### src/rtl/tm_fsm_core_pkg.sv
// Shared encodings for the Turing-machine control core: control FSM states,
// reserved machine-state values and table-entry field positions.
package tm_fsm_core_pkg;

  typedef enum logic [2:0] {
    ST_IDLE, ST_READ, ST_FETCH, ST_IOWAIT, ST_MOVE, ST_HALT
  } fsm_e;

  // Reserved machine states live at the top of the state space.
  function automatic int unsigned tm_init(int unsigned state_w);
    return 0;
  endfunction

  function automatic int unsigned tm_halt_st(int unsigned state_w);
    return (32'd1 << state_w) - 32'd1;
  endfunction

  function automatic int unsigned tm_io_wr(int unsigned state_w);
    return tm_halt_st(state_w) - 32'd1;
  endfunction

  function automatic int unsigned tm_io_rd(int unsigned state_w);
    return tm_halt_st(state_w) - 32'd2;
  endfunction

  // Entry layout: {new symbol, dir, next state}
  function automatic int unsigned ent_dir_pos(int unsigned state_w);
    return state_w;
  endfunction

  function automatic int unsigned ent_sym_lsb(int unsigned state_w);
    return state_w + 32'd1;
  endfunction

endpackage

### src/rtl/tm_fsm_core_step_counter.sv
// Saturating completed-step counter with synchronous clear.
module tm_step_counter #(
  parameter int W = 16
) (
  input  logic         clk,
  input  logic         rst_n,
  input  logic         inc,
  input  logic         clr,
  output logic [W-1:0] cnt
);

  always_ff @(posedge clk or negedge rst_n) begin
    if (!rst_n)             cnt <= '0;
    else if (clr)           cnt <= '0;
    else if (inc && !(&cnt)) cnt <= cnt + W'(1);
  end

endmodule

### src/rtl/tm_fsm_core.sv
// Turing-machine control core: sequences tape read, table fetch, optional
// GPIO exchange and tape write/move for each machine step.
module tm_fsm_core
  import tm_fsm_core_pkg::*;
#(
  parameter  int STATE_W = 7,
  parameter  int SYM_W   = 8,
  parameter  int STEP_W  = 16,
  localparam int ADDR_W  = STATE_W + SYM_W + 1,
  localparam int ENTRY_W = SYM_W + 1 + STATE_W
) (
  input  logic               clk,
  input  logic               rst_n,
  input  logic               run_i,
  input  logic               step_i,
  input  logic               clear_i,
  input  logic               bp_en_i,
  input  logic [STATE_W-1:0] bp_state_i,
  output logic               tbl_valid_o,
  output logic [ADDR_W-1:0]  tbl_addr_o,
  input  logic               tbl_done_i,
  input  logic [ENTRY_W-1:0] tbl_data_i,
  input  logic               tape_valid_i,
  input  logic [SYM_W-1:0]   tape_sym_i,
  output logic               tape_move_o,
  output logic               tape_dir_o,
  output logic [SYM_W-1:0]   tape_data_o,
  input  logic               tape_done_i,
  input  logic [SYM_W-1:0]   gpio_i,
  input  logic               gpio_valid_i,
  output logic [SYM_W-1:0]   gpio_o,
  output logic               gpio_stb_o,
  output logic [STATE_W-1:0] tm_state_o,
  output logic [STEP_W-1:0]  step_cnt_o,
  output logic               halted_o,
  output logic               busy_o
);

  localparam logic [STATE_W-1:0] INIT    = STATE_W'(tm_init(STATE_W));
  localparam logic [STATE_W-1:0] HALT_ST = STATE_W'(tm_halt_st(STATE_W));
  localparam logic [STATE_W-1:0] IO_WR   = STATE_W'(tm_io_wr(STATE_W));
  localparam logic [STATE_W-1:0] IO_RD   = STATE_W'(tm_io_rd(STATE_W));
  localparam int DIR_POS = ent_dir_pos(STATE_W);
  localparam int SYM_LSB = ent_sym_lsb(STATE_W);

  fsm_e               fsm, fsm_nxt;
  logic [STATE_W-1:0] tm_state, nst_q;
  logic [SYM_W-1:0]   sym_q;
  logic               ss_q;

  wire [STATE_W-1:0] ent_nst = tbl_data_i[STATE_W-1:0];
  wire               ent_dir = tbl_data_i[DIR_POS];
  wire [SYM_W-1:0]   ent_sym = tbl_data_i[ENTRY_W-1:SYM_LSB];

  wire stop_after = (bp_en_i && nst_q == bp_state_i) || ss_q || !run_i;
  wire cnt_inc    = (fsm == ST_MOVE) && tape_done_i;
  wire cnt_clr    = (fsm == ST_HALT) && clear_i;

  assign tbl_addr_o = {tm_state, sym_q, 1'b0};
  assign tm_state_o = tm_state;

  always_comb begin
    fsm_nxt = fsm;
    unique case (fsm)
      ST_IDLE:   if (run_i || step_i) fsm_nxt = ST_READ;
      ST_READ:   if (tape_valid_i)    fsm_nxt = ST_FETCH;
      ST_FETCH:  if (tbl_done_i)
                   fsm_nxt = (tm_state == IO_RD && !gpio_valid_i) ? ST_IOWAIT : ST_MOVE;
      ST_IOWAIT: if (gpio_valid_i)    fsm_nxt = ST_MOVE;
      ST_MOVE:   if (tape_done_i) begin
                   if (nst_q == HALT_ST) fsm_nxt = ST_HALT;
                   else if (stop_after)  fsm_nxt = ST_IDLE;
                   else                  fsm_nxt = ST_READ;
                 end
      ST_HALT:   if (clear_i)         fsm_nxt = ST_IDLE;
      default:                        fsm_nxt = ST_IDLE;
    endcase
  end

  // Status/request outputs are registered from the next state so they
  // change on the same edge as the FSM and drop straight to 0 on reset.
  always_ff @(posedge clk or negedge rst_n) begin
    if (!rst_n) begin
      fsm         <= ST_IDLE;
      tm_state    <= INIT;
      nst_q       <= '0;
      sym_q       <= '0;
      ss_q        <= 1'b0;
      tape_dir_o  <= 1'b0;
      tape_data_o <= '0;
      gpio_o      <= '0;
      gpio_stb_o  <= 1'b0;
      tbl_valid_o <= 1'b0;
      tape_move_o <= 1'b0;
      halted_o    <= 1'b0;
      busy_o      <= 1'b0;
    end else begin
      fsm         <= fsm_nxt;
      tbl_valid_o <= (fsm_nxt == ST_FETCH);
      tape_move_o <= (fsm_nxt == ST_MOVE);
      halted_o    <= (fsm_nxt == ST_HALT);
      busy_o      <= (fsm_nxt inside {ST_READ, ST_FETCH, ST_IOWAIT, ST_MOVE});
      gpio_stb_o  <= 1'b0;
      unique case (fsm)
        ST_IDLE:   if (run_i || step_i) ss_q <= step_i & ~run_i;
        ST_READ:   if (tape_valid_i) sym_q <= tape_sym_i;
        ST_FETCH:  if (tbl_done_i) begin
                     nst_q       <= ent_nst;
                     tape_dir_o  <= ent_dir;
                     tape_data_o <= (tm_state == IO_RD && gpio_valid_i) ? gpio_i : ent_sym;
                     if (tm_state == IO_WR) begin
                       gpio_o     <= ent_sym;
                       gpio_stb_o <= 1'b1;
                     end
                   end
        ST_IOWAIT: if (gpio_valid_i) tape_data_o <= gpio_i;
        ST_MOVE:   if (tape_done_i) tm_state <= nst_q;
        ST_HALT:   if (clear_i) tm_state <= INIT;
        default: ;
      endcase
    end
  end

  tm_step_counter #(.W(STEP_W)) u_step_cnt (
    .clk   (clk),
    .rst_n (rst_n),
    .inc   (cnt_inc),
    .clr   (cnt_clr),
    .cnt   (step_cnt_o)
  );

endmodule

### config.mk
export PLATFORM = asap7
export DESIGN_NAME = tm_fsm_core
export DESIGN_NICKNAME = d
export VERILOG_FILES = /design/src/rtl/tm_fsm_core_pkg.sv /design/src/rtl/tm_fsm_core_step_counter.sv /design/src/rtl/tm_fsm_core.sv
export SDC_FILE = /design/constraint.sdc
export NUM_CORES = 1
export LEC_CHECK = 0
export ABC_CLOCK_PERIOD_IN_PS = 330
export BUFFER_PORTS_ARGS = -buffer_cell BUFx2_ASAP7_75t_R
export CORE_ASPECT_RATIO = 0.7
export CORE_MARGIN = 1.5
export CORE_UTILIZATION = 57
export CORNER = BC
export CTS_CLUSTER_SIZE = 12
export DETAILED_ROUTE_END_ITERATION = 10
export PLACE_DENSITY = 0.87
export SLEW_MARGIN = 15
export SYNTH_ARGS = -nofsm -noshare
export SYNTH_HDL_FRONTEND = slang
export SYNTH_SLANG_ARGS = --single-unit
### constraint.sdc
# times in ps, capacitances in fF
create_clock -name clk -period 330 [get_ports clk]
set_clock_uncertainty 10 [all_clocks]
set_input_delay 66 -clock clk [delete_from_list [all_inputs] [get_ports clk]]
set_output_delay 66 -clock clk [all_outputs]
set_load 0.5 [all_outputs]
### asap7_excerpts/config.mk
# Excerpt of asap7/config.mk
# A value set with ?= is a default, which the design's own settings replace.
export DONT_USE_CELLS          = *x1p*_ASAP7* *xp*_ASAP7*
export DONT_USE_CELLS          += SDF* ICG*
export MIN_ROUTING_LAYER       ?= M2
export MIN_CLK_ROUTING_LAYER   ?= M4
export MAX_ROUTING_LAYER       ?= M7
### asap7_excerpts/tech.lef
# Excerpt of asap7/lef/asap7_tech_1x_201209.lef
LAYER M2
  TYPE ROUTING ;
  DIRECTION HORIZONTAL ;
  WIDTH 0.018 ;
  PITCH 0.045 0.036 ;
END M2
LAYER M3
  TYPE ROUTING ;
  DIRECTION VERTICAL ;
  PITCH 0.036 ;
  WIDTH 0.018 ;
END M3
LAYER M4
  TYPE ROUTING ;
  DIRECTION HORIZONTAL ;
  PITCH 0.048 ;
  WIDTH 0.024 ;
END M4
LAYER M5
  TYPE ROUTING ;
  DIRECTION VERTICAL ;
  PITCH 0.048 ;
  WIDTH 0.024 ;
END M5
LAYER M6
  TYPE ROUTING ;
  DIRECTION HORIZONTAL ;
  PITCH 0.064 ;
  WIDTH 0.032 ;
END M6
LAYER M7
  TYPE ROUTING ;
  DIRECTION VERTICAL ;
  PITCH 0.064 ;
  WIDTH 0.032 ;
  TYPE ROUTING ;
  DIRECTION VERTICAL ;
END M7
# Excerpt of asap7/lef/asap7sc7p5t_28_R_1x_220121a.lef
SITE asap7sc7p5t
  CLASS CORE ;
  SIZE 0.054 BY 0.270 ;
END asap7sc7p5t
### asap7_excerpts/setRC.tcl
# Excerpt of asap7/setRC.tcl
# kohm/um and fF/um, for estimates until the routed wires are extracted.
set_layer_rc -layer M2 -resistance 4.62311E-02 -capacitance 1.84542E-01
set_layer_rc -layer M3 -resistance 3.63251E-02 -capacitance 1.53955E-01
set_layer_rc -layer M4 -resistance 2.03083E-02 -capacitance 1.89434E-01
set_layer_rc -layer M5 -resistance 1.93005E-02 -capacitance 1.71593E-01
set_layer_rc -layer M6 -resistance 1.18619E-02 -capacitance 1.76146E-01
set_layer_rc -layer M7 -resistance 1.25311E-02 -capacitance 1.47030E-01
set_wire_rc -signal -resistance 3.23151E-02 -capacitance 1.73323E-01
set_wire_rc -clock -resistance 5.13971E-02 -capacitance 1.44549E-01
### asap7_excerpts/cells.lib
/* An excerpt, not the whole library; the values are those that the flow read. It holds, for a
   selection of cell families, the type with the most instances after synthesis (run 1). Some cells
   of the worst setup path after synthesis (run 1) are included. Some of that path's arcs have their
   delay table, with only the index points near the path's slews and loads. The other tables are
   samples, cut to their first index points. All files have the units and conditions of the first.
   Everything else is left out. */
/* asap7/lib/NLDM/asap7sc7p5t_AO_RVT_FF_nldm_211120.lib.gz */
library (asap7sc7p5t_AO_RVT_FF_nldm_211120) {
  delay_model : table_lookup;
  capacitive_load_unit (1,ff);
  leakage_power_unit : "1pW";
  time_unit : "1ps";
  voltage_unit : "1V";
  nom_temperature : 0;
  nom_voltage : 0.77;
  operating_conditions (PVT_0P77V_0C) {
    process : 1;
    temperature : 0;
    voltage : 0.77;
  }
  cell (AO21x1_ASAP7_75t_R) {
    area : 0.08748;
    leakage_power () {
      value : 82.0151;
    }
    pin (Y) {
      direction : output;
      function : "(A1 * A2) + (B)";
    }
    pin (A1) {
      direction : input;
      capacitance : 0.620008;
    }
    pin (A2) {
      direction : input;
      capacitance : 0.634173;
    }
    pin (B) {
      direction : input;
      capacitance : 0.634463;
    }
  }
}
/* asap7/lib/NLDM/asap7sc7p5t_INVBUF_RVT_FF_nldm_220122.lib.gz */
library (asap7sc7p5t_INVBUF_RVT_FF_nldm_211120) {
  cell (INVx1_ASAP7_75t_R) {
    area : 0.04374;
    leakage_power () {
      value : 32.6162;
    }
    pin (Y) {
      direction : output;
      function : "!A";
    }
    pin (A) {
      direction : input;
      capacitance : 0.683716;
    }
  }
}
/* asap7/lib/NLDM/asap7sc7p5t_SIMPLE_RVT_FF_nldm_211120.lib.gz */
library (asap7sc7p5t_SIMPLE_RVT_FF_nldm_250407) {
  lu_table_template (delay_template_7x7) {
    variable_1 : input_net_transition;
    variable_2 : total_output_net_capacitance;
  }
  cell (AND2x4_ASAP7_75t_R) {
    area : 0.1458;
    pin (Y) {
      direction : output;
      function : "(A * B)";
      timing () {
        related_pin : "B";
        timing_sense : positive_unate;
        timing_type : combinational;
        cell_rise (delay_template_7x7) {
          index_1 ("5, 10, 20");
          index_2 ("2.88, 5.76");
          values ( \
            "14.0492, 16.5452", \
            "15.5063, 17.9984", \
            "18.0845, 20.5913" \
          );
        }
      }
    }
    pin (A) {
      direction : input;
      capacitance : 1.12829;
    }
    pin (B) {
      direction : input;
      capacitance : 1.0873;
    }
  }
  cell (NOR2x1_ASAP7_75t_R) {
    area : 0.08748;
    cell_leakage_power : 45.8729;
    leakage_power () {
      value : 45.8729;
    }
    pin (Y) {
      direction : output;
      function : "(!A * !B)";
    }
    pin (A) {
      direction : input;
      capacitance : 1.08944;
    }
    pin (B) {
      direction : input;
      capacitance : 1.10419;
    }
  }
  cell (OR3x1_ASAP7_75t_R) {
    area : 0.08748;
    cell_leakage_power : 72.8067;
    leakage_power () {
      value : 72.8067;
    }
    pin (Y) {
      direction : output;
      function : "(A) + (B) + (C)";
    }
    pin (A) {
      direction : input;
      capacitance : 0.653695;
    }
    pin (B) {
      direction : input;
      capacitance : 0.613187;
    }
    pin (C) {
      direction : input;
      capacitance : 0.646268;
    }
  }
  cell (OR5x1_ASAP7_75t_R) {
    area : 0.11664;
    pin (Y) {
      direction : output;
      function : "(A) + (B) + (C) + (D) + (E)";
      timing () {
        related_pin : "E";
        timing_sense : positive_unate;
        timing_type : combinational;
        cell_fall (delay_template_7x7) {
          index_1 ("20, 40");
          index_2 ("0.72, 1.44, 2.88");
          values ( \
            "33.7983, 36.968, 42.1233", \
            "36.176, 39.3605, 44.5211" \
          );
        }
      }
    }
    pin (A) {
      direction : input;
      capacitance : 0.56734;
    }
    pin (B) {
      direction : input;
      capacitance : 0.522478;
    }
    pin (C) {
      direction : input;
      capacitance : 0.520474;
    }
    pin (D) {
      direction : input;
      capacitance : 0.52088;
    }
    pin (E) {
      direction : input;
      capacitance : 0.561649;
    }
  }
  cell (XNOR2x2_ASAP7_75t_R) {
    area : 0.16038;
    pin (Y) {
      direction : output;
      function : "(A * B) + (!A * !B)";
      timing () {
        related_pin : "B";
        timing_sense : non_unate;
        timing_type : combinational;
        cell_rise (delay_template_7x7) {
          index_1 ("10, 20");
          index_2 ("1.44, 2.88");
          values ( \
            "21.748, 24.0141", \
            "24.3823, 26.647" \
          );
        }
      }
    }
    pin (A) {
      direction : input;
      capacitance : 1.08224;
    }
    pin (B) {
      direction : input;
      capacitance : 1.01434;
    }
  }
}
/* asap7/lib/NLDM/asap7sc7p5t_SEQ_RVT_FF_nldm_220123.lib */
library (asap7sc7p5t_SEQ_RVT_FF_nldm_220123) {
  lu_table_template (delay_template_7x7) {
    variable_1 : input_net_transition;
    variable_2 : total_output_net_capacitance;
  }
  power_lut_template (passive_power_template_7x1) {
    variable_1 : input_transition_time;
  }
  cell (DFFASRHQNx1_ASAP7_75t_R) {
    area : 0.37908;
    leakage_power () {
      value : 190.671;
    }
    pin (QN) {
      direction : output;
      function : "IQN";
      timing () {
        related_pin : "CLK";
        timing_sense : non_unate;
        timing_type : rising_edge;
        cell_fall (delay_template_7x7) {
          index_1 ("5, 10");
          index_2 ("2.88, 5.76");
          values ( \
            "46.7566, 56.3899", \
            "48.2945, 57.9249" \
          );
        }
      }
    }
    pin (CLK) {
      direction : input;
      capacitance : 0.503152;
      internal_power () {
        when : "(!D * !RESETN * !SETN * !QN)";
        rise_power (passive_power_template_7x1) {
          index_1 ("5, 10, 20");
          values ( \
            "0.3345, 0.32966, 0.324972" \
          );
        }
      }
    }
    pin (D) {
      direction : input;
      capacitance : 0.623429;
    }
    pin (RESETN) {
      direction : input;
      capacitance : 0.802909;
    }
    pin (SETN) {
      direction : input;
      capacitance : 1.16446;
    }
    ff (IQN,IQNN) {
      clear : "!SETN";
      clocked_on : "CLK";
      next_state : "!D";
      preset : "!RESETN";
    }
  }
}
== Cells and area after synthesis (run 1), for the excerpt's cell types ==
Cells by type
  INVx1: number 72, total area 3.149 um^2
  DFFASRHQNx1: number 64, total area 24.261 um^2
  AO21x1: number 29, total area 2.537 um^2
  NOR2x1: number 29, total area 2.537 um^2
  OR3x1: number 17, total area 1.487 um^2
  XNOR2x2: number 6, total area 0.962 um^2
  OR5x1: number 3, total area 0.350 um^2
  AND2x4: number 1, total area 0.146 um^2
  other types (26): number 134, total area 13.589 um^2
  total: number 355, total area 49.018 um^2

== Slew, load and delay along the worst setup path after synthesis (run 1) ==
Ideal clock, no wire load.
Launch
  kind: register -> register
  launch clock arrival: 0.0 ps
Arcs
  DFFASRHQNx1: timing arc CLK to QN, edges rise to fall, input slew 0.0 ps, load 3.52 fF, arc delay 47.3 ps
  OR5x1: timing arc E to Y, edges fall to fall, input slew 29.9 ps, load 1.15 fF, arc delay 36.9 ps
  OR4x1: timing arc B to Y, edges fall to fall, input slew 14.0 ps, load 3.87 fF, arc delay 35.8 ps
  NOR3x1: timing arc B to Y, edges fall to rise, input slew 25.5 ps, load 3.63 fF, arc delay 20.6 ps
  OR4x2: timing arc D to Y, edges rise to rise, input slew 29.0 ps, load 2.70 fF, arc delay 21.1 ps
  XNOR2x2: timing arc B to Y, edges rise to rise, input slew 11.4 ps, load 1.09 fF, arc delay 21.6 ps
  AND2x4: timing arc B to Y, edges rise to rise, input slew 8.0 ps, load 0.62 fF, arc delay 13.0 ps
End of the path
  arrival time: 196.3 ps
  required time: 305.4 ps
  setup slack: 109.2 ps

==> summary.txt, run 1 <==
CTS
  – Post-CTS Setup Bufs: 0
  – Hold_buf cts: 0
  – Clock Sink Count: 64
  – CTS clk-pin slew, worst paths: 17 ps
  – PostCTS Resize Cnt: 0
  – CTS H-tree depth: 3
  – TritonCTS Buffers: 9
  – Clock Latency Late Sink: 46 ps
  – Clock tree buffer depth: 2
  – CTS tree: done
  – Clock root cell: BUFx4

Yosys
  – Synth Cell Area: 49.02 µm²
  – Yosys reg bits: 64
  – Top-count cell post-synth: INVx1
  – Syn_area_per_cell: 0.1381 µm²
  – Asr flop ratio synth: 100.0%
  – Warning count from the yosys run: 1
  – Synth area leader: DFFASRHQNx1
  – Top cells by count, synth: INVx1, DFFASRHQNx1, AO21x1, NOR2x1, OR3x1
  – Seq/Total Area, Yosys: 49.49%
  – Yosys cell types: 34
  – Synth Flop Type: DFFASRHQNx1
  – Synth top area cells: DFFASRHQNx1, INVx1, AO21x1
  – Area share of the largest cell type after synthesis: 49.49%
  – Mapped Cells: 355

Worst setup path
  – Slowest stage delay, CP: 64 ps
  – Critical path data required time: 352 ps
  – R2r startpoint: u_step_cnt.cnt[6]
  – Startpoint types: flop
  – Crit path capture type: flop
  – Worst flop-to-flop path endpoint: u_step_cnt.cnt[4]
  – CP max FO: 7
  – WP data arrival: 270 ps
  – Cell family with most CP delay: simple AND/OR/NAND/NOR gates
  – Crit Path Class: flop to flop
  – Worst path depth: 6
  – Cell chain of the critical path: OR5x1 -> OR4x1 -> NOR3x1 -> OR4x2 -> XNOR2x2 -> AND2x4
  – Worst-case reg-to-reg path depth: 6
  – Critical Path End: u_step_cnt.cnt[4]
  – Worst setup path startpoint: u_step_cnt.cnt[6]
  – Flop-to-flop setup slack: 82 ps
  – CP bufs+invs: 0
  – CP max stage cell: DFFASRHQNx1

Global route
  – First-pass GRT wire length: 1645 µm
  – Largest net degree at the start of global routing: 65
  – Number of global-route vias before repair: 3439
  – Total GRT Usage: 8.411%
  – Overflow after GRT: 0

Finish
  – Area Growth Syn to Fin: 24.93%
  – Final Cell Area: 61.24 µm²
  – Area of the multi-input gates: 19.49 µm²
  – Antenna diodes: 0
  – Core Util, Final: 73.17%
  – Fillers: 444
  – Sequential Area: 24.26 µm²
  – Share of layout cells above drive strength 1: 31.80%
  – Layout Nets: 566

Detailed routing
  – Post-route ant nets: 0
  – Routed WL per cell: 1.763 µm
  – DR DRC count: 0
  – Via Count: 3705
  – WL final: 1019 µm
  – Pre-Repair DR Iteration Count: 4
  – Vias per cell: 6.410
  – Iter 0 DRT Violations: 71

Power
  – Leakage: 29.99 nW
  – Total power: 1.264 mW
  – Pwr dens: 20650 nW/µm²
  – Peak supply drop: 8508 µV

Placement
  – DP Wirelength: 817.9 µm
  – DP Area: 59.56 µm²
  – Placer Congestion: 0.5688
  – Setup WS pre-CTS: 82.05 ps
  – Number of port buffers: 108

Timing
  – Final worst setup slack: 82.21 ps
  – Final setup vio count: 0
  – Final worst-path cycle share: 75.09%
  – Slew Limit Fails: 0
  – RSZ-0062 raised after global routing: false
  – Fin Setup TNS: 0 ps
  – Slew of the pin with the lowest slew margin: 208.4 ps
  – Crit path time final: 247.8 ps
  – Hold Violations, Final: 0
  – Max Fclk: 4036 MHz
  – Relative slew slack: 34.87%

Floorplan
  – Initial core utilization: 58.57%
  – Num ports: 110
  – DIE HEIGHT: 10.76 µm
  – Die ar.: 151.5 µm²
  – Core area: 83.69 µm²
  – Cell Rows: 28
  – Die span in x: 14.08 µm

Min path
  – Worst min path class: primary input to flop

Flow run
  – Max-cap violations: 0

Status
  – Status: finished clean
==> registers in the layout (all words and copies together), names as in the netlist, 3 cells and up <==
signal          cells
fsm                 3
gpio_o              8
nst_q               7
sym_q               8
tape_data_o         8
tm_state_o          7
u_step_cnt.cnt     16
==> cell families (layout without fill, tap and decap cells) <==
logic type / count (synthesis) / after routing / synth area share [%]
compound gates: 75 / 75 / 16.33
buf+inv: 96 / 200 / 10.56
simple gates: 109 / 109 / 20.40
flops: 64 / 64 / 49.49
xor+xnor: 9 / 9 / 3.034
other cells: 2 / 65 / 0.1785
==> worst min path at each step <==
stage              startpoint              to  slack, ps  cells past startpoint
2_1_floorplan  tape_data_o[0]  tape_data_o[0]         28                      1
4_1_cts                 run_i            ss_q         17                      2
3_5_place_dp   tape_data_o[0]  tape_data_o[0]         29                      1
6_report                run_i            ss_q         17                      2
3_3_place_gp   tape_data_o[2]  tape_data_o[2]         29                      1
5_1_grt                 run_i            ss_q         16                      2
==> power by group <==
group	switching [mW]	internal [mW]	total, mW	leakage [nW]
clock network	0.108	0.103	0.211	1.28
registers	0.124	0.429	0.553	7.31
logic	0.220	0.280	0.500	21.4
total	0.452	0.812	1.26	30.0
==> stage by stage <==
step / hold slack [ps] / cells
global route: 16.32 / 578
global placement: 29.09 / 562
CTS: 16.60 / 578
finish: 17.42 / 578
detailed placement: 29.35 / 562
floorplan: 28.04 / 418
==> area by class of cell <==
| class | instances | share of cell area (%) |
|---|---|---|
| multi-input cells | 193 | 31.83 |
| clock buffers | 12 | 2.190 |
| clock inverters | 4 | 0.5476 |
| repair buffers | 110 | 13.14 |
| well taps | 56 | 2.667 |
| inverters | 74 | 5.357 |
| flip-flops and latches | 64 | 39.62 |
| tie cells | 65 | 4.643 |
==> cell usage in the layout, fill, tap and decap left out, types with 3 or more instances in the layout <==
cell,n
OR3x1,17
INVx1,72
OA211x2,9
AND4x1,3
XNOR2x2,6
OR4x1,9
XNOR2x1,3
AO21x1,29
NOR2x1,29
OR5x1,3
OAI21x1,16
AND2x2,7
BUFx4,9
INVx3,3
AOI21x1,13
OR2x2,9
AND3x1,13
BUFx2,109
DFFASRHQNx1,64
NAND2x1,14
TIEHIx1,64
==> metal layers <==
metal	vias up	track usage [%]	wire, µm
M7	-	0	0
M6	0	0	0
M5	2	3.895	76
M4	69	4.045	148
M3	304	15.16	450
M2	1946	18.56	344
M1	1384	-	-
(Power assumes the default switching activity.)
==> run 2: changes to the inputs <==
ABC_AREA = 1   (was unset)
ABC_CLOCK_PERIOD_IN_PS = 220   (was 330)
CORE_UTILIZATION = 49   (was 57)
PLACE_DENSITY = 0.78   (was 0.87)
clock period = 220 ps   (was 330 ps; I/O delays follow)
==> run 2 against run 1 <==
Register-to-register slack worse by 75 ps. Critical path type unchanged. Synthesized cell count is 11% higher. Maximum frequency is 17% higher. Sequential share of layout area is 4.3 points lower. Setup slack worse by 75 ps. Power is 56% higher. Utilization is 9.3 points lower. Sequential power is 30% higher.
==> summary.txt, run 2 <==
Status
  – Status: finished clean

Yosys
  – Post-synthesis adder-cell area fraction: 0% (unchanged)
  – Seq/Total Area, Yosys: 45.12% (-4.4 points)
  – Synth Cell Area: 53.77 µm² (+9.7%)
  – Yosys reg bits: 64 (unchanged)
  – Simple-gate share of the synthesized area: 23.35% (+2.9 points)
  – Syn_area_per_cell: 0.1368 µm² (-0.91%)
  – Top-count cell post-synth: INVx1
  – Warning count from the yosys run: 1 (unchanged)
  – Yosys cell types: 32 (-5.9%)
  – Compound-Gate Fraction of Synth Area: 18.44% (+2.1 points)
  – Synth area leader: DFFASRHQNx1
  – Synth top area cells: DFFASRHQNx1, NOR2x1, INVx1
  – Area share of the largest cell type after synthesis: 45.12% (-4.4 points)
  – XOR/XNOR Fraction of Synth Area: 2.983% (-0.051 points)
  – Asr flop ratio synth: 100.0% (unchanged)
  – Mapped Cells: 393 (+11%)
  – Main combinational cell family by area after synthesis: simple AND/OR/NAND/NOR gates
  – Top cells by count, synth: INVx1, DFFASRHQNx1, NOR2x1
  – Synth Flop Type: DFFASRHQNx1

Detailed routing
  – Vias per cell: 6.148 (-4.1%)
  – WL final: 1137 µm (+12%)
  – DR WL M4: 139 µm (-6.1%)
  – Pre-Repair DR Iteration Count: 4 (unchanged)
  – Routed M2 length: 465 µm (+35%)
  – M3 wire len: 479 µm (+6.4%)
  – DR DRC count: 0 (unchanged)
  – Iter 0 DRT Violations: 104 (+46%)
  – Post-route ant nets: 0 (unchanged)
  – Routed WL per cell: 1.749 µm (-0.78%)
  – Via Count: 3996 (+7.9%)

Global route
  – First-pass GRT wire length: 1824 µm (+11%)
  – Overflow after GRT: 0 (unchanged)
  – Largest net degree at the start of global routing: 32 (-51%)
  – Total GRT Usage: 7.706% (-0.70 points)
  – Number of global-route vias before repair: 3704 (+7.7%)

Timing
  – Final setup vio count: 0 (unchanged)
  – Relative slew slack: 82.81% (+48 points)
  – Final worst-path cycle share: 96.63% (+22 points)
  – Crit path time final: 212.6 ps (-35.21 ps)
  – Slew of the pin with the lowest slew margin: 55.02 ps (-153.4 ps)
  – Hold Violations, Final: 0 (unchanged)
  – RSZ-0062 raised after global routing: false
  – Max Fclk: 4704 MHz (+17%)
  – Final worst setup slack: 7.419 ps (-74.79 ps)
  – Slew Limit Fails: 0 (unchanged)

Min path
  – Worst min path class: primary input to flop

Placement
  – DP Area: 66.47 µm² (+12%)
  – Placed Cells: 626 (+11%)
  – DP Wirelength: 929.2 µm (+14%)
  – Number of port buffers: 108 (unchanged)
  – Setup WS pre-CTS: 3.271 ps (-78.77 ps)
  – Placer Congestion: 0.5409 (-4.9%)

CTS
  – Clock tree buffer depth: 2 (unchanged)
  – CTS H-tree depth: 3 (unchanged)
  – Clock Latency Late Sink: 46 ps (about the same)
  – CTS tree: done
  – CTS clk-pin slew, worst paths: 15 ps (about the same)
  – Clock root cell: BUFx4
  – Clock Sink Count: 64 (unchanged)
  – TritonCTS Buffers: 9 (unchanged)

Worst setup path
  – Cell chain of the critical path: INVx1 -> AND3x1 -> NAND2x1 -> INVx1 -> OAI21x1 -> BUFx6f -> NAND2x2 -> OAI21x1
  – Slowest stage delay, CP: 58 ps (-6 ps)
  – Flop-to-flop setup slack: 7 ps (-75 ps)
  – Crit Path Class: flop to flop
  – CP max FO: 8 (+1)
  – WP data arrival: 243 ps (-27 ps)
  – Crit path capture type: flop
  – Startpoint types: flop
  – Critical path data required time: 250 ps (-102 ps)
  – CP max stage cell: DFFASRHQNx1

Finish
  – Final Non-Filler Cells: 650 (+12%)
  – Max reg flops: 16 (unchanged)
  – Most frequent cells in the layout: BUFx2, INVx1, DFFASRHQNx1, TIEHIx1, NOR2x1
  – Antenna diodes: 0 (unchanged)
  – Biggest register: u_step_cnt.cnt
  – Most common cell after layout, fill and taps aside: BUFx2
  – Layout Nets: 630 (+11%)
  – Fillers: 592 (+33%)
  – Share of layout cells above drive strength 1: 32.42% (+0.62 points)
  – Area Growth Syn to Fin: 27.93%
  – Final Cell Area: 68.79 µm² (+12%)

Floorplan
  – Die span in x: 15.52 µm (+10%)
  – Num ports: 110 (unchanged)
  – Die ar.: 182.6 µm² (+21%)
  – Initial core utilization: 49.89% (-8.7 points)
  – Cell Rows: 32 (+14%)
  – DIE HEIGHT: 11.76 µm (+9.4%)
  – Core area: 107.8 µm² (+29%)

Flow run
  – Max-cap violations: 0 (unchanged)

Power
  – Peak supply drop: 6028 µV (-29%)
  – Total power: 1.976 mW (+56%)
  – Leakage: 35.42 nW (+18%)
  – Pwr dens: 28730 nW/µm² (+39%)
==> run 2: cell count changes in the layout (fill, tap and decap cells not counted), sizes merged, moves of 9 or more <==
cell and delta:
NAND3 +10, XNOR2 -9, BUF +27, NAND2 +14
OA211 -9, OR4 -10, AND3 +12, OAI21 +11
XOR2 +10, OR3 -16, NOR2 +14
==> run 2: worst max-delay path: cells and delay by family (launching register included) <==
family | cells | cell delay, ps
flops | 1 | 58
simple gates | 3 | 58
buf+inv | 3 | 56
compound gates | 2 | 21
==> run 2: final cells by class <==
| class | count | area, µm² | share of cell area [%] |
|---|---|---|---|
| clock buffers | 14 | 1.545 | 2.247 |
| clock inverters | 2 | 0.1458 | 0.2120 |
| inverters | 79 | 3.543 | 5.150 |
| multi-input cells | 227 | 24.09 | 35.01 |
| flip-flops and latches | 64 | 24.26 | 35.27 |
| well taps | 64 | 1.866 | 2.713 |
| tie cells | 65 | 2.843 | 4.133 |
| repair buffers | 135 | 10.50 | 15.26 |
==> run 2: metrics by stage <==
| step | hold WS [ps] | setup TNS, ps | util, % |
|---|---|---|---|
| 5_1_grt | -0.1323 | 0 | 63.83 |
| 3_3_place_gp | 28.89 | 0 | 61.67 |
| 3_5_place_dp | 29.21 | 0 | 61.67 |
| 6_report | 2.106 | 0 | 63.83 |
| 4_1_cts | 0.2826 | 0 | 63.31 |
| 2_1_floorplan | 17.10 | -25.20 | - |
==> run 2: final timing paths <==
check / start / end / cells after the start
max in group asynchronous: rst_n / tape_data_o[3] / 3
worst min register to register: tape_data_o[3] / tape_data_o[3] / 1
min in group asynchronous: rst_n / sym_q[5] / 2
worst max-delay path: fsm[2] / u_step_cnt.cnt[8] / 8
worst min-delay path: gpio_i[3] / tape_data_o[3] / 3
worst max register to register: fsm[2] / u_step_cnt.cnt[8] / 8
==> run 2: cell families (layout without fill, tap and decap cells) <==
family | count (synthesis) | count (layout)
xor gates and xnor gates | 10 | 10
and+or+nand+nor | 128 | 128
other | 2 | 65
buffers and inverters | 100 | 230
DFF | 64 | 64
AOI/OAI and AO/OA | 89 | 89
==> run 2: metal layers <==
metal	vias up	global-route usage, %	part of all wire [%]
M3	269	13.44	42
M5	0	2.286	4.6
M2	2114	18.45	41
M1	1550	-	-
M7	-	0	0
M6	0	0	0
M4	63	3.831	12
==> run 2: what timing repair did <==
item	CTS	global route
endpoints found under the hold margin	14	5
hold buffers	1	5
endpoints found under the setup margin	0	3
setup buffers	0	2
resized for setup	0	1
==> run 2: power by group <==
group	total (mW)	internal [mW]	switching, mW
logic	0.937	0.449	0.487
registers	0.717	0.600	0.116
clock network	0.323	0.170	0.153
==> run 3: changes to the inputs <==
REMOVE_ABC_BUFFERS = 1   (was unset)
==> run 3 against run 2 <==
Via count is 0.88% lower. Power down 0.26%. Maximum frequency up 1.1%. Clock power fell by 2%. Utilization decreased by 0.068 points. First-iteration DRC count up 40%. Sequential cell count is the same. Setup slack gained 2.2 ps. Register-to-register slack improved by 2 ps. Critical path type unchanged. Largest cell class unchanged.
==> summary.txt, run 3 (synthesized netlist as in run 2, its figures left out) <==
Global route
  – Largest net degree at the start of global routing: 27 (-16%)
  – Number of global-route vias before repair: 3851 (+4.0%)
  – Total GRT Usage: 7.784% (+0.077 points)
  – GR Util M3: 14.00% (+0.56 points)
  – Gr busiest metal: M2
  – M2 Use GR: 17.57% (-0.88 points)
  – M4 Use GR: 4.215% (+0.38 points)
  – First-pass GRT wire length: 1830 µm (+0.33%)
  – Overflow after GRT: 0 (unchanged)

Timing
  – Final worst-path cycle share: 95.62% (-1.0 points)
  – Hold Violations, Final: 0 (unchanged)
  – Relative slew slack: 70.31% (-13 points)
  – Slew Limit Fails: 0 (unchanged)
  – Slew of the pin with the lowest slew margin: 95.02 ps (+40.00 ps)
  – Crit path time final: 210.4 ps (-2.220 ps)
  – Final worst setup slack: 9.639 ps (+2.220 ps)
  – Max Fclk: 4754 MHz (+1.1%)
  – RSZ-0062 raised after global routing: false
  – Fin Setup TNS: 0 ps (unchanged)
  – Final setup vio count: 0 (unchanged)

Placement
  – Setup WS pre-CTS: 8.294 ps (+5.024 ps)
  – DP Wirelength: 919.1 µm (-1.1%)
  – Number of port buffers: 108 (unchanged)
  – Placer Congestion: 0.5558 (+2.8%)

CTS
  – CTS clk-pin slew, worst paths: 15 ps (about the same)
  – CTS tree: done
  – TritonCTS Buffers: 9 (unchanged)
  – CTS H-tree depth: 3 (unchanged)
  – Clock Latency Late Sink: 46 ps (about the same)
  – Clock tree buffer depth: 2 (unchanged)
  – Post-CTS Setup Bufs: 0 (unchanged)
  – Clock Sink Count: 64 (unchanged)
  – Clock root cell: BUFx4

Flow run
  – Max-cap violations: 0 (unchanged)

Power
  – Leakage: 35.32 nW (-0.29%)
  – Pwr dens: 28680 nW/µm² (-0.16%)
  – Peak supply drop: 6180 µV (+2.5%)
  – Total power: 1.971 mW (-0.26%)

Worst setup path
  – Worst setup path startpoint: u_step_cnt.cnt[6]
  – R2r startpoint: u_step_cnt.cnt[6]
  – Critical Path End: u_step_cnt.cnt[12]
  – Flop-to-flop setup slack: 10 ps (+2 ps)
  – Crit Path Class: flop to flop
  – Critical path data required time: 251 ps (about the same)
  – WP data arrival: 241 ps (-2 ps)
  – Startpoint types: flop
  – Crit path capture type: flop
  – Worst-case reg-to-reg path depth: 9 (+1)
  – CP max FO: 10 (+2)
  – Worst flop-to-flop path endpoint: u_step_cnt.cnt[12]

Finish
  – Share of layout cells above drive strength 1: 32.31% (-0.12 points)
  – Most common cell after layout, fill and taps aside: BUFx2
  – Antenna diodes: 0 (unchanged)
  – Biggest register: u_step_cnt.cnt
  – Core Util, Final: 63.76% (-0.068 points)
  – Layout Nets: 632 (+0.32%)
  – Most frequent cells in the layout: BUFx2, INVx1, DFFASRHQNx1, TIEHIx1, NOR2x1
  – Fillers: 597 (+0.84%)
  – Max reg flops: 16 (unchanged)
  – Area Growth Syn to Fin: 27.79%

Detailed routing
  – Pre-Repair DR Iteration Count: 4 (unchanged)
  – Via Count: 3961 (-0.88%)
  – Iter 0 DRT Violations: 146 (+40%)
  – Vias per cell: 6.103 (-0.72%)
  – Post-route ant nets: 0 (unchanged)
  – Routed WL per cell: 1.764 µm (+0.86%)
  – WL final: 1145 µm (+0.70%)
  – DR DRC count: 0 (unchanged)

Status
  – Status: finished clean

Floorplan
  – Initial core utilization: 49.89% (unchanged)
  – Core area: 107.8 µm² (unchanged)
  – Num ports: 110 (unchanged)
  – Die ar.: 182.6 µm² (unchanged)
  – Die span in x: 15.52 µm (unchanged)
  – DIE HEIGHT: 11.76 µm (unchanged)
  – Cell Rows: 32 (unchanged)

Min path
  – Worst min path class: primary input to flop
## run 3: how the worst min path moves through the flow
stage	from	slack, ps	cells after the start	endpoint
after detailed placement	tape_data_o[5]	29	1	tape_data_o[5]
after floorplan	rst_n	17	0	busy_o
after global routing	tbl_data_i[15]	0.2	3	tape_data_o[7]
after CTS	tbl_data_i[10]	0.1	3	tape_data_o[2]
after global placement	ss_q	29	1	ss_q
final	tbl_data_i[12]	2	3	tape_data_o[4]
## run 3: timing repair
action	4_1_cts	5_1_grt
hold endpoints to repair	3	5
gates resized for setup	0	1
hold buffers	1	6
endpoints found under the setup margin	0	3
## run 3: cell type report
type / instances / area, µm² / share of cell area [%]
clock buffer: 13 / 1.575 / 2.292
inverter: 79 / 3.543 / 5.156
multi-input combinational: 227 / 24.09 / 35.05
sequential: 64 / 24.26 / 35.31
tap: 64 / 1.866 / 2.716
tie: 65 / 2.843 / 4.137
timing repair buffer: 137 / 10.54 / 15.34
## run 3: metrics by stage
step / cells / hold slack [ps] / instance area (µm²)
2_1_floorplan: 435 / 17.10 / 54.72
3_3_place_gp: 629 / 28.60 / 66.62
3_5_place_dp: 629 / 29.02 / 66.62
4_1_cts: 643 / 0.09504 / 68.26
5_1_grt: 649 / 0.1965 / 68.72
6_report: 649 / 2.317 / 68.72
## run 3: metal layers
layer  part of all wire (%)  wire [µm]  vias to the layer above
M6                        0          0                        0
M5                      5.4         62                        0
M7                        0          0                        -
M4                       12        141                       69
M3                       42        485                      253
M2                       40        455                     2088
M1                        -          -                     1551
## run 3: power breakdown
group	switching, mW	leakage, nW	internal, mW
Sequential	0.110	7.17	0.601
Combinational	0.492	26.9	0.450
Clock	0.143	1.26	0.174
Total	0.746	35.3	1.23
## run 3: critical path: stages (launching register included)
cell and delay (ps):
DFFASRHQNx1 54, NOR2x1 18, AND2x2 26, NAND3x2 17, NOR2x1 13, AOI21x1 12, BUFx3 26, NAND2x1 10
NAND2x1 10, NOR2x1 8
